## config.mk

```make
export PLATFORM = ihp-sg13g2
export DESIGN_NAME = dot_accum
export DESIGN_NICKNAME = d
export VERILOG_FILES = /design/src/rtl/dot_accum.sv
export SDC_FILE = /design/constraint.sdc
export NUM_CORES = 1
export LEC_CHECK = 0
export BUFFER_PORTS_ARGS = -buffer_cell sg13g2_buf_4
export CAP_MARGIN = 20
export CORE_AREA = 25 25 151 123
export CTS_CLUSTER_SIZE = 4
export DETAILED_ROUTE_END_ITERATION = 16
export DIE_AREA = 0 0 176 148
export GPL_ROUTABILITY_DRIVEN = 0
export PLACE_DENSITY = 0.81
export SLEW_MARGIN = 20
export SYNTH_ARGS = -nofsm -noshare
export SYNTH_HDL_FRONTEND = slang
export SYNTH_SLANG_ARGS = --single-unit
```

## constraint.sdc

```tcl
create_clock -name clk -period 2.1 [get_ports clk]
set_input_delay 0.315 -clock clk [delete_from_list [all_inputs] [get_ports clk]]
set_output_delay 0.315 -clock clk [all_outputs]
set_load 0.01 [all_outputs]
```

## src/rtl/dot_accum.sv

```systemverilog
// Dot-product accumulator behind the registered 8x8 multiplier: sums LEN
// consecutive unsigned products with saturation and presents each result on a
// registered valid/ready port, stalling the product stream until it is taken.
module dot_accum #(
  parameter int IN_W  = 16,
  parameter int ACC_W = 24,
  parameter int LEN   = 8
) (
  input  logic                         clk,
  input  logic                         rstn,
  input  logic                         clear,
  input  logic                         in_valid,
  input  logic [IN_W-1:0]              in_data,
  output logic                         in_ready,
  output logic                         out_valid,
  output logic [ACC_W-1:0]             out_data,
  output logic                         out_ovf,
  input  logic                         out_ready,
  output logic [1:0]                   dbg_state,
  output logic [((LEN > 1) ? $clog2(LEN) : 1)-1:0] dbg_cnt
);

  localparam int CNT_W = (LEN > 1) ? $clog2(LEN) : 1;

  typedef enum logic [1:0] {
    IDLE  = 2'd0,
    ACCUM = 2'd1,
    HOLD  = 2'd2
  } state_t;

  state_t             state;
  logic [ACC_W-1:0]   acc;
  logic [CNT_W-1:0]   cnt;
  logic               ovf_flag;

  logic [ACC_W-1:0]   base;
  logic [ACC_W:0]     sum;
  logic               sat;
  logic [ACC_W-1:0]   clamped;
  logic               last;

  // Handshake: a product transfers on any edge where in_valid & in_ready;
  // a result transfers on any edge where out_valid & out_ready. in_ready
  // depends on state only, so a pending result always costs one bubble.
  assign in_ready  = (state != HOLD);
  assign dbg_state = state;
  assign dbg_cnt   = cnt;

  always_comb begin
    base    = (state == ACCUM) ? acc : '0;
    sum     = {1'b0, base} + {{(ACC_W + 1 - IN_W){1'b0}}, in_data};
    sat     = sum[ACC_W];
    clamped = sat ? {ACC_W{1'b1}} : sum[ACC_W-1:0];
    last    = (cnt == CNT_W'(LEN - 1));
  end

  always_ff @(posedge clk or negedge rstn) begin
    if (!rstn) begin
      state     <= IDLE;
      acc       <= '0;
      cnt       <= '0;
      ovf_flag  <= 1'b0;
      out_valid <= 1'b0;
      out_data  <= '0;
      out_ovf   <= 1'b0;
    end else if (clear) begin
      // out_data deliberately keeps its last value across an abort
      state     <= IDLE;
      acc       <= '0;
      cnt       <= '0;
      ovf_flag  <= 1'b0;
      out_valid <= 1'b0;
      out_ovf   <= 1'b0;
    end else begin
      case (state)
        IDLE, ACCUM: begin
          if (in_valid) begin
            if (last) begin
              out_data  <= clamped;
              out_ovf   <= ovf_flag | sat;
              out_valid <= 1'b1;
              state     <= HOLD;
              cnt       <= '0;
              acc       <= '0;
              ovf_flag  <= 1'b0;
            end else begin
              acc       <= clamped;
              cnt       <= cnt + CNT_W'(1);
              ovf_flag  <= ovf_flag | sat;
              state     <= ACCUM;
            end
          end
        end
        HOLD: begin
          if (out_ready) begin
            out_valid <= 1'b0;
            state     <= IDLE;
          end
        end
        default: state <= IDLE;
      endcase
    end
  end

endmodule

```

* After elaboration in Yosys (flattened, before gate mapping) *
Cells that the tools add are included.

storage, ports and cells
  input port bits = 21
  logic and storage cells = 57
  output and inout port bits = 32
  register bits = 56

operators by class
  reductions and logical operators = 11
  eq/ne operators = 7
  $add $sub $neg = 2
  multiplexer cells = 28
  bitwise logic cells = 2

operators with widths
  kind                 count
  $mux 24              6
  $add 24x16->25       1
  $mux 1               12
  $mux 3               4
  $ne 3x3->1 const B   3
  $mux 2               4
  $reduce_and 4->1     2
  $reduce_bool 2->1    3
  $pmux 2 s2           1
  $reduce_and 2->1     2
  $add 3x1->3 const B  1
  $eq 3x3->1 const B   1
  $reduce_and 3->1     1
  $reduce_bool 3->1    1
  $eq 2x1->1 const B   1
  $eq 2x2->1 const B   1
  $logic_not 2->1      1
  $ne 2x2->1 const B   1
  $pmux 1 s2           1
  $reduce_or 2->1      1
  $not 1->1            1
  $or 1x1->1           1

* Logic depth before layout (Yosys ltp) *
Gate-level depths: netlist of the first run.

  word-level depth = 8
  gate-level depth with buffers = 13
  depth with buffers taken out = 9

* Least setup slack after synthesis of the first run *
Ideal clock, no wire load.

  path kind = input to register
  start point = in in_data[7]
  end point = reg acc[22]
  required time = 1.974 ns
  setup time = 0.126 ns
  stages on the path = 11
  arrival = 1.590 ns
  setup slack = 0.384 ns
  path buffers = 2
  cells stage by stage = buf_8 > nand2_2 > a221oi_1 > nand4_1 > and4_2 > nor3_2 > or2_1 > buf_8 > nand4_1 > o21ai_1 > a21oi_1

between the ends
  longest elaborated chain between the ends = 6

ends and longest elaborated chain
  element               line  source
  start, declared       13    input logic [IN_W-1:0] in_data,
  $add 24x16->25        51    sum = {1'b0, base} + {{(ACC_W + 1 - IN_W){1'b0}}, in_data};
  $mux 24               53    clamped = sat ? {ACC_W{1'b1}} : sum[ACC_W-1:0];
  $mux 24               78    if (last) begin
  $mux 24               77    if (in_valid) begin
  $mux 24               75    case (state)
  $mux 24               66    end else if (clear) begin
  end signal, assigned  87    acc <= clamped;
  end, declared         32    logic [ACC_W-1:0] acc;

Every way passes these cells. The select of a mux whose other input is x is not followed.
A chain may end at the register's enable or synchronous reset.

* Worst setup path in the final report of the first run *
  start point = reg state[1] (netlist: dbg_state[1])
  end point = reg acc[6]

between the ends
  longest elaborated chain between the ends = 8
  elaborated cells between the ends (all ways) = 12
  classes of those cells = 1 x add/sub; 1 x eq/ne; 6 x mux; 4 x reduce/logical

ends and longest elaborated chain
  element                 line    source
  start, declared         31      state_t state;
  start signal, assigned  59      state <= IDLE;
  start signal, assigned  68      state <= IDLE;
  start signal, assigned  82      state <= HOLD;
  $eq 2x1->1              50, 75
  $mux 24                 50      base = (state == ACCUM) ? acc : '0;
  $add 24x16->25          51
  $mux 24                 53
  $mux 24                 78
  $mux 24                 77
  $mux 24                 75
  $mux 24                 66

Parallel ways exist; a longest one is shown, timed or not. The select of a mux whose other input is x is not followed.

==> results.json, run 1 <==
{
  "post-cts-setup-buffer-count": 0,
  "ant_nets": 0,
  "starting_utilization_of_the_core_area": 0.584,
  "dr_wl_metal4_microns": 569,
  "dieHeight_microns": 148,
  "crit_path_max_fanout": 8,
  "ys_seq_elements": 56,
  "yosysSeqAreaShare": 0.397,
  "worstPathArrival_ns": 1.99,
  "via_per_inst": 6.53,
  "maxSlewViolCount": 0,
  "cts-htree-levels": 3,
  "grt-ovfl-total": 0,
  "clk_transition_reported_paths_ns": 0.05,
  "layout-area-overhead-vs-synth_pct": 12.0,
  "post_route_cells_drive_above_1_share": 0.122,
  "synth.most_common_cell": "sg13g2_o21ai_1",
  "top_level_ports": 53,
  "vias": 3698,
  "totalPowerFinal_w": 0.00217,
  "yosysTopAreaCell": "sg13g2_dfrbpq_1",
  "grt_setup_unrepaired": "false",
  "pwr-share-seq": 0.693,
  "power.density_nw_per_um2": 281,
  "post_synth_main_area_contributors": "sg13g2_dfrbpq_1 40%, sg13g2_o21ai_1 9.2%, sg13g2_nand2_1 6.4%",
  "netSwitchingFraction": 0.191,
  "drt_wl_total_microns": 14300,
  "maxClockFrequency_mhz": 528,
  "synth.cells.most_frequent": "70 x sg13g2_o21ai_1, 61 x sg13g2_nand2_1, 56 x sg13g2_dfrbpq_1",
  "vdd_drop_max_mv": 16.8,
  "grt_use_total": 0.0746,
  "worstSetupEndpointType": "flip-flop",
  "core_area_sq_um": 11800,
  "syn-cell-area_sq_um": 6910,
  "dieWidth_microns": 176,
  "postSynthAreaPerCell_sq_um": 13.9,
  "p_int_w": 0.00176,
  "synth_ff_type": "sg13g2_dfrbpq_1",
  "first_pass_iters": 5,
  "synth-warning-count": 1,
  "slew_headroom": 0.862,
  "timing.final.setup_violations": 0,
  "final.min_clock_period_ns": 1.89,
  "rows": 25,
  "crit_required_ns": 2.20,
  "design.die.area_sq_um": 26000,
  "min_period_over_period": 0.901,
  "cts_root_buf": "sg13g2_buf_4",
  "hold_buffers": 0,
  "combPwrFrac": 0.134,
  "remaining_routing_drc_violations": 0,
  "run_status": "finished clean",
  "power.switching_w": 0.000415,
  "synth.distinct_cells": 35,
  "worstMarginPinSlew_ns": 0.345,
  "numPortBuffers": 52,
  "syn-num-nets": 518,
  "grt_first_pass_wirelength_microns": 23200,
  "ff_latch_area_sq_um": 2740,
  "first_iter_violations": 249,
  "grt_max_degree": 9,
  "clock_sinks": 56,
  "route.top_layer_used": "Metal5",
  "multi_input_comb_area_sq_um": 3630,
  "final_cell_count_no_fill": 566,
  "timing.setup.critical_path_class": "reg2reg",
  "route.metal3.wl_microns": 6950,
  "number_of_buffers_created_by_cts": 9,
  "post_drt_wl_per_cell_microns": 25.2,
  "design_area_sq_um": 7740,
  "source_to_sink_clock_delay_at_the_later_pin_of_the_worst_skew_pair_ns": 0.23,
  "total_leakage_power_nw": 294,
  "finalHoldViolCount": 0,
  "cts_repair_resize_count": 0,
  "placedCellCount": 557,
  "number_of_standard_cells_after_synthesis": 497,
  "detailed_place_hpwl_microns": 11600,
  "diodes": 0,
  "yosysTopAreaCellShare": 0.397,
  "share_clk_of_total_power": 0.173,
  "timing.hold.worst.class": "in2reg",
  "dpl_cell_area_sq_um": 7610,
  "tapCellCount": 0,
  "number_of_max_fanout_violations_in_the_final_report": 0,
  "fin_worst_skew_ns": 0.00828,
  "antenna_violations_before_repair": 0,
  "grt_pass1_vias": 3716,
  "fin_tns_setup_ns": 0,
  "maxCapViolations": 0,
  "max-clock-path-buffers": 2,
  "wirelength_metal2_microns": 6730,
  "num-fill-cells": 626,
  "cts_tree": "built",
  "final_net_count": 589,
  "worst_setup_path_start_kind": "flip-flop"
}
routing by layer:
| metal | GRT usage | vias to the layer above |
|---|---|---|
| Metal1 | - | 1871 |
| Metal2 | 0.175 | 1708 |
| Metal3 | 0.128 | 113 |
| Metal4 | 0 | 6 |
| Metal5 | 0 | - |
metrics by stage:
| step | hold slack [ns] | setup WS (ns) | utilization |
|---|---|---|---|
| 6_report | 0.245 | 0.207 | 0.653 |
| 3_5_place_dp | 0.281 | 0.127 | 0.642 |
| 2_1_floorplan | 0.265 | 0.384 | - |
| 4_1_cts | 0.229 | 0.212 | 0.653 |
| 3_3_place_gp | 0.278 | 0.219 | 0.642 |
| 5_1_grt | 0.220 | 0.00972 | 0.653 |
logic make-up after synthesis:
group           Yosys count  share of synthesized area
simple gates            202                      0.249
compound gates          143                      0.206
buf+inv                  63                     0.0775
flops                    56                      0.397
xor+xnor                 32                     0.0672
mux                       1                    0.00263
worst paths after layout:
| check | endpoint | cells after the start | startpoint | slack [ns] |
|---|---|---|---|---|
| max | acc[6] | 10 | dbg_state[1] | 0.21 |
| min | ovf_flag | 2 | clear | 0.24 |
| max reg2reg | acc[6] | 10 | dbg_state[1] | 0.21 |
| min reg2reg | out_data[3] | 2 | out_data[3] | 0.29 |
| max in group asynchronous | out_data[17] | 4 | rstn | 1.25 |
| min in group asynchronous | dbg_cnt[2] | 1 | rstn | 0.28 |
power by group through the flow:
stage / logic, W / clock network [W] / registers (W)
floorplan: 0.000192 / 0 / 0.00151
global placement: 0.000276 / 0 / 0.00152
detailed placement: 0.000286 / 0 / 0.00153
CTS: 0.000287 / 0.000383 / 0.00151
global route: 0.000319 / 0.000418 / 0.00151
finish: 0.000290 / 0.000376 / 0.00151
critical path, stage by stage, from the launching register on:
cell	delay, ns
sg13g2_dfrbpq_1	0.25
sg13g2_nand2b_2	0.15
sg13g2_a221oi_1	0.24
sg13g2_nand4_1	0.16
sg13g2_and4_2	0.15
sg13g2_nor3_2	0.13
sg13g2_nor2_2	0.10
sg13g2_nor2_1	0.18
sg13g2_buf_2	0.19
sg13g2_nor2_1	0.09
sg13g2_o21ai_1	0.11
layout by cell type (no fill, tap or decap), types with 2 or more instances in the layout:
cell type,instances
sg13g2_o21ai_1,70
sg13g2_nand2_1,61
sg13g2_buf_4,61
sg13g2_dfrbpq_1,56
sg13g2_nor2_1,49
sg13g2_buf_1,46
sg13g2_a21oi_1,34
sg13g2_inv_1,23
sg13g2_xnor2_1,21
sg13g2_a22oi_1,17
sg13g2_nand3_1,15
sg13g2_and2_1,14
sg13g2_nor2b_1,13
sg13g2_a21o_1,13
sg13g2_nor3_1,13
sg13g2_xor2_1,11
sg13g2_nand2b_1,10
sg13g2_a221oi_1,9
sg13g2_nand4_1,5
sg13g2_or2_1,4
sg13g2_nand3b_1,4
sg13g2_or3_1,3
sg13g2_and3_1,2
sg13g2_buf_2,2
sequential cells by signal, summed over array words and instances (netlist names):
signal and count:
out_data 24, out_ovf 1, dbg_state 2, out_valid 1
acc 24, dbg_cnt 3, ovf_flag 1
cell type report:
type                    count  share of cell area
repair buffers            100               0.143
flip-flops and latches     56               0.355
inverters                  23              0.0162
multi-input cells         378               0.469
clock buffers               9              0.0169
Power figures use the tool's default switching activity.
==> run 2: changes to the inputs <==
--- a/config.mk
+++ b/config.mk
@@ -12,7 +12,7 @@
 export DETAILED_ROUTE_END_ITERATION = 16
 export DIE_AREA = 0 0 176 148
 export GPL_ROUTABILITY_DRIVEN = 0
-export PLACE_DENSITY = 0.81
+export PLACE_DENSITY_LB_ADDON = 0.08
 export SLEW_MARGIN = 20
 export SYNTH_ARGS = -nofsm -noshare
 export SYNTH_HDL_FRONTEND = slang
==> run 2 against run 1 <==
Compared with the run above:
- non-clock buffer count rose by 3
- hold slack worse by 0.0049 ns
- global-route usage is 0.19 points higher
- combinational power is essentially flat
- die area unchanged
- utilization increased by 0.25 points
- final cell count rose by 0.53%
- total power increased by 0.65%
- sequential power hardly changed
- worst setup slack worse by 0.083 ns
- critical endpoint is now out_data[20]
- largest cell class unchanged
- highest routed layer unchanged
==> results.json, run 2 (synthesized netlist as in run 1, its figures left out) <==
{
  "maxClockFrequency_mhz": 506,
  "dp_slack_ns": 0.0644,
  "dieWidth_microns": 176,
  "vias": 3680,
  "fin_worst_skew_ns": 0.00794,
  "run_status": "finished clean",
  "core_area_sq_um": 11800,
  "netSwitchingFraction": 0.196,
  "route.metal3.wl_microns": 6790,
  "totalPowerFinal_w": 0.00219,
  "ordered_cell_list_for_the_critical_path": "nand2b_2, a221oi_1, buf_2, nand4_1, and4_2, nor3_2, nor2_2, nor2_1, buf_2, nor2_1, a22oi_1",
  "remaining_routing_drc_violations": 0,
  "worstSetupEndpointType": "flip-flop",
  "numPortBuffers": 52,
  "design_area_sq_um": 7770,
  "final_cell_count_no_fill": 569,
  "max_stage_delay_ns": 0.25,
  "crit_path_max_fanout": 8,
  "grt-ovfl-total": 0,
  "cts_tree": "built",
  "power.switching_w": 0.000428,
  "antenna_violations_before_repair": 0,
  "total_leakage_power_nw": 298,
  "tapCellCount": 0,
  "layout_setup_ws_ns": 0.124,
  "min_period_over_period": 0.941,
  "layout-area-overhead-vs-synth_pct": 12.4,
  "dieHeight_microns": 148,
  "timing.hold.worst.class": "in2reg",
  "via_per_inst": 6.47,
  "timing.setup.critical_path_class": "reg2reg",
  "diodes": 0,
  "slew_headroom": 0.832,
  "worstMarginPinSlew_ns": 0.421,
  "timing.final.setup_violations": 0,
  "p_int_w": 0.00176,
  "first_iter_violations": 290,
  "dr_wl_metal4_microns": 523,
  "layout_common_cells": "70 x sg13g2_o21ai_1, 61 x sg13g2_nand2_1, 61 x sg13g2_buf_4",
  "clock_sinks": 56,
  "number_of_buffers_created_by_cts": 9,
  "top_level_ports": 53,
  "max-clock-path-buffers": 2,
  "pwr-share-seq": 0.688,
  "worst_setup_path_start_kind": "flip-flop",
  "drt_wl_total_microns": 14600,
  "power.density_nw_per_um2": 282,
  "grt_max_degree": 9,
  "maxSlewViolCount": 0,
  "post_drt_wl_per_cell_microns": 25.7,
  "flop_to_flop_setup_slack_ns": 0.12,
  "first_pass_iters": 5,
  "ant_nets": 0,
  "combPwrFrac": 0.133,
  "detailed_place_hpwl_microns": 11600,
  "maxCapViolations": 0,
  "wirelength_metal2_microns": 7320,
  "cts_root_buf": "sg13g2_buf_4",
  "grt_use_total": 0.0765,
  "design.die.area_sq_um": 26000,
  "final.min_clock_period_ns": 1.98,
  "post_route_cells_drive_above_1_share": 0.127,
  "dpl_cell_area_sq_um": 7620,
  "share_clk_of_total_power": 0.178,
  "starting_utilization_of_the_core_area": 0.584,
  "finalHoldViolCount": 0,
  "clk_transition_reported_paths_ns": 0.05,
  "number_of_max_fanout_violations_in_the_final_report": 0,
  "fin_util": 0.656,
  "cts-htree-levels": 3,
  "worstPathArrival_ns": 2.08,
  "critical-path-top-delay-family": "simple AND/OR/NAND/NOR gates",
  "grt_first_pass_wirelength_microns": 23400,
  "final_net_count": 592,
  "rows": 25,
  "grt_pass1_vias": 3666,
  "vdd_drop_max_mv": 3.54,
  "crit_required_ns": 2.21,
  "source_to_sink_clock_delay_at_the_later_pin_of_the_worst_skew_pair_ns": 0.24,
  "final_common_cell": "sg13g2_o21ai_1",
  "crit_path_top_delay_cell": "sg13g2_dfrbpq_1",
  "placedCellCount": 559,
  "worstPathBufferInverterCount": 2
}
## run 2: final timing paths
path,cells past startpoint,to,from
min in group asynchronous,1,dbg_cnt[0],rstn
max in group asynchronous,3,acc[18],rstn
hold / removal,2,out_valid,out_ready
hold reg to reg,2,out_data[2],out_data[2]
setup / recovery,11,out_data[20],dbg_state[1]
setup reg to reg,11,out_data[20],dbg_state[1]
## run 2: metal layers
metal,vias up,track usage,share of wire
Metal4,2,0.00104,0.036
Metal2,1697,0.186,0.50
Metal5,-,0,0.00020
Metal1,1877,-,-
Metal3,104,0.126,0.46
## run 2: power by group through the flow
stage,Combinational (W),Sequential (W),Clock [W]
floorplan,0.000192,0.00151,0
global placement,0.000281,0.00153,0
detailed placement,0.000287,0.00153,0
CTS,0.000289,0.00151,0.000398
global route,0.000324,0.00151,0.000436
finish,0.000292,0.00151,0.000390
## run 2: final cells by class
class                      count  area [sq um]
fill                         603          4070
multi-input combinational    378          3630
sequential                    56          2740
timing repair buffer         103          1130
clock buffer                   9           131
inverter                      23           125
## run 2: what timing repair did
item / in CTS / in global routing
hold endpoints to repair: 0 / 0
hold buffers: 0 / 0
setup endpoints to repair: 0 / 29
setup buffers: 0 / 1
gates resized for setup: 0 / 3
## run 2: stage by stage
step / hold WS, ns / TNS [ns]
after floorplan: 0.265 / 0
after global placement: 0.274 / 0
after detailed placement: 0.278 / 0
after CTS: 0.231 / 0
after global routing: 0.217 / -0.0107
final: 0.240 / 0
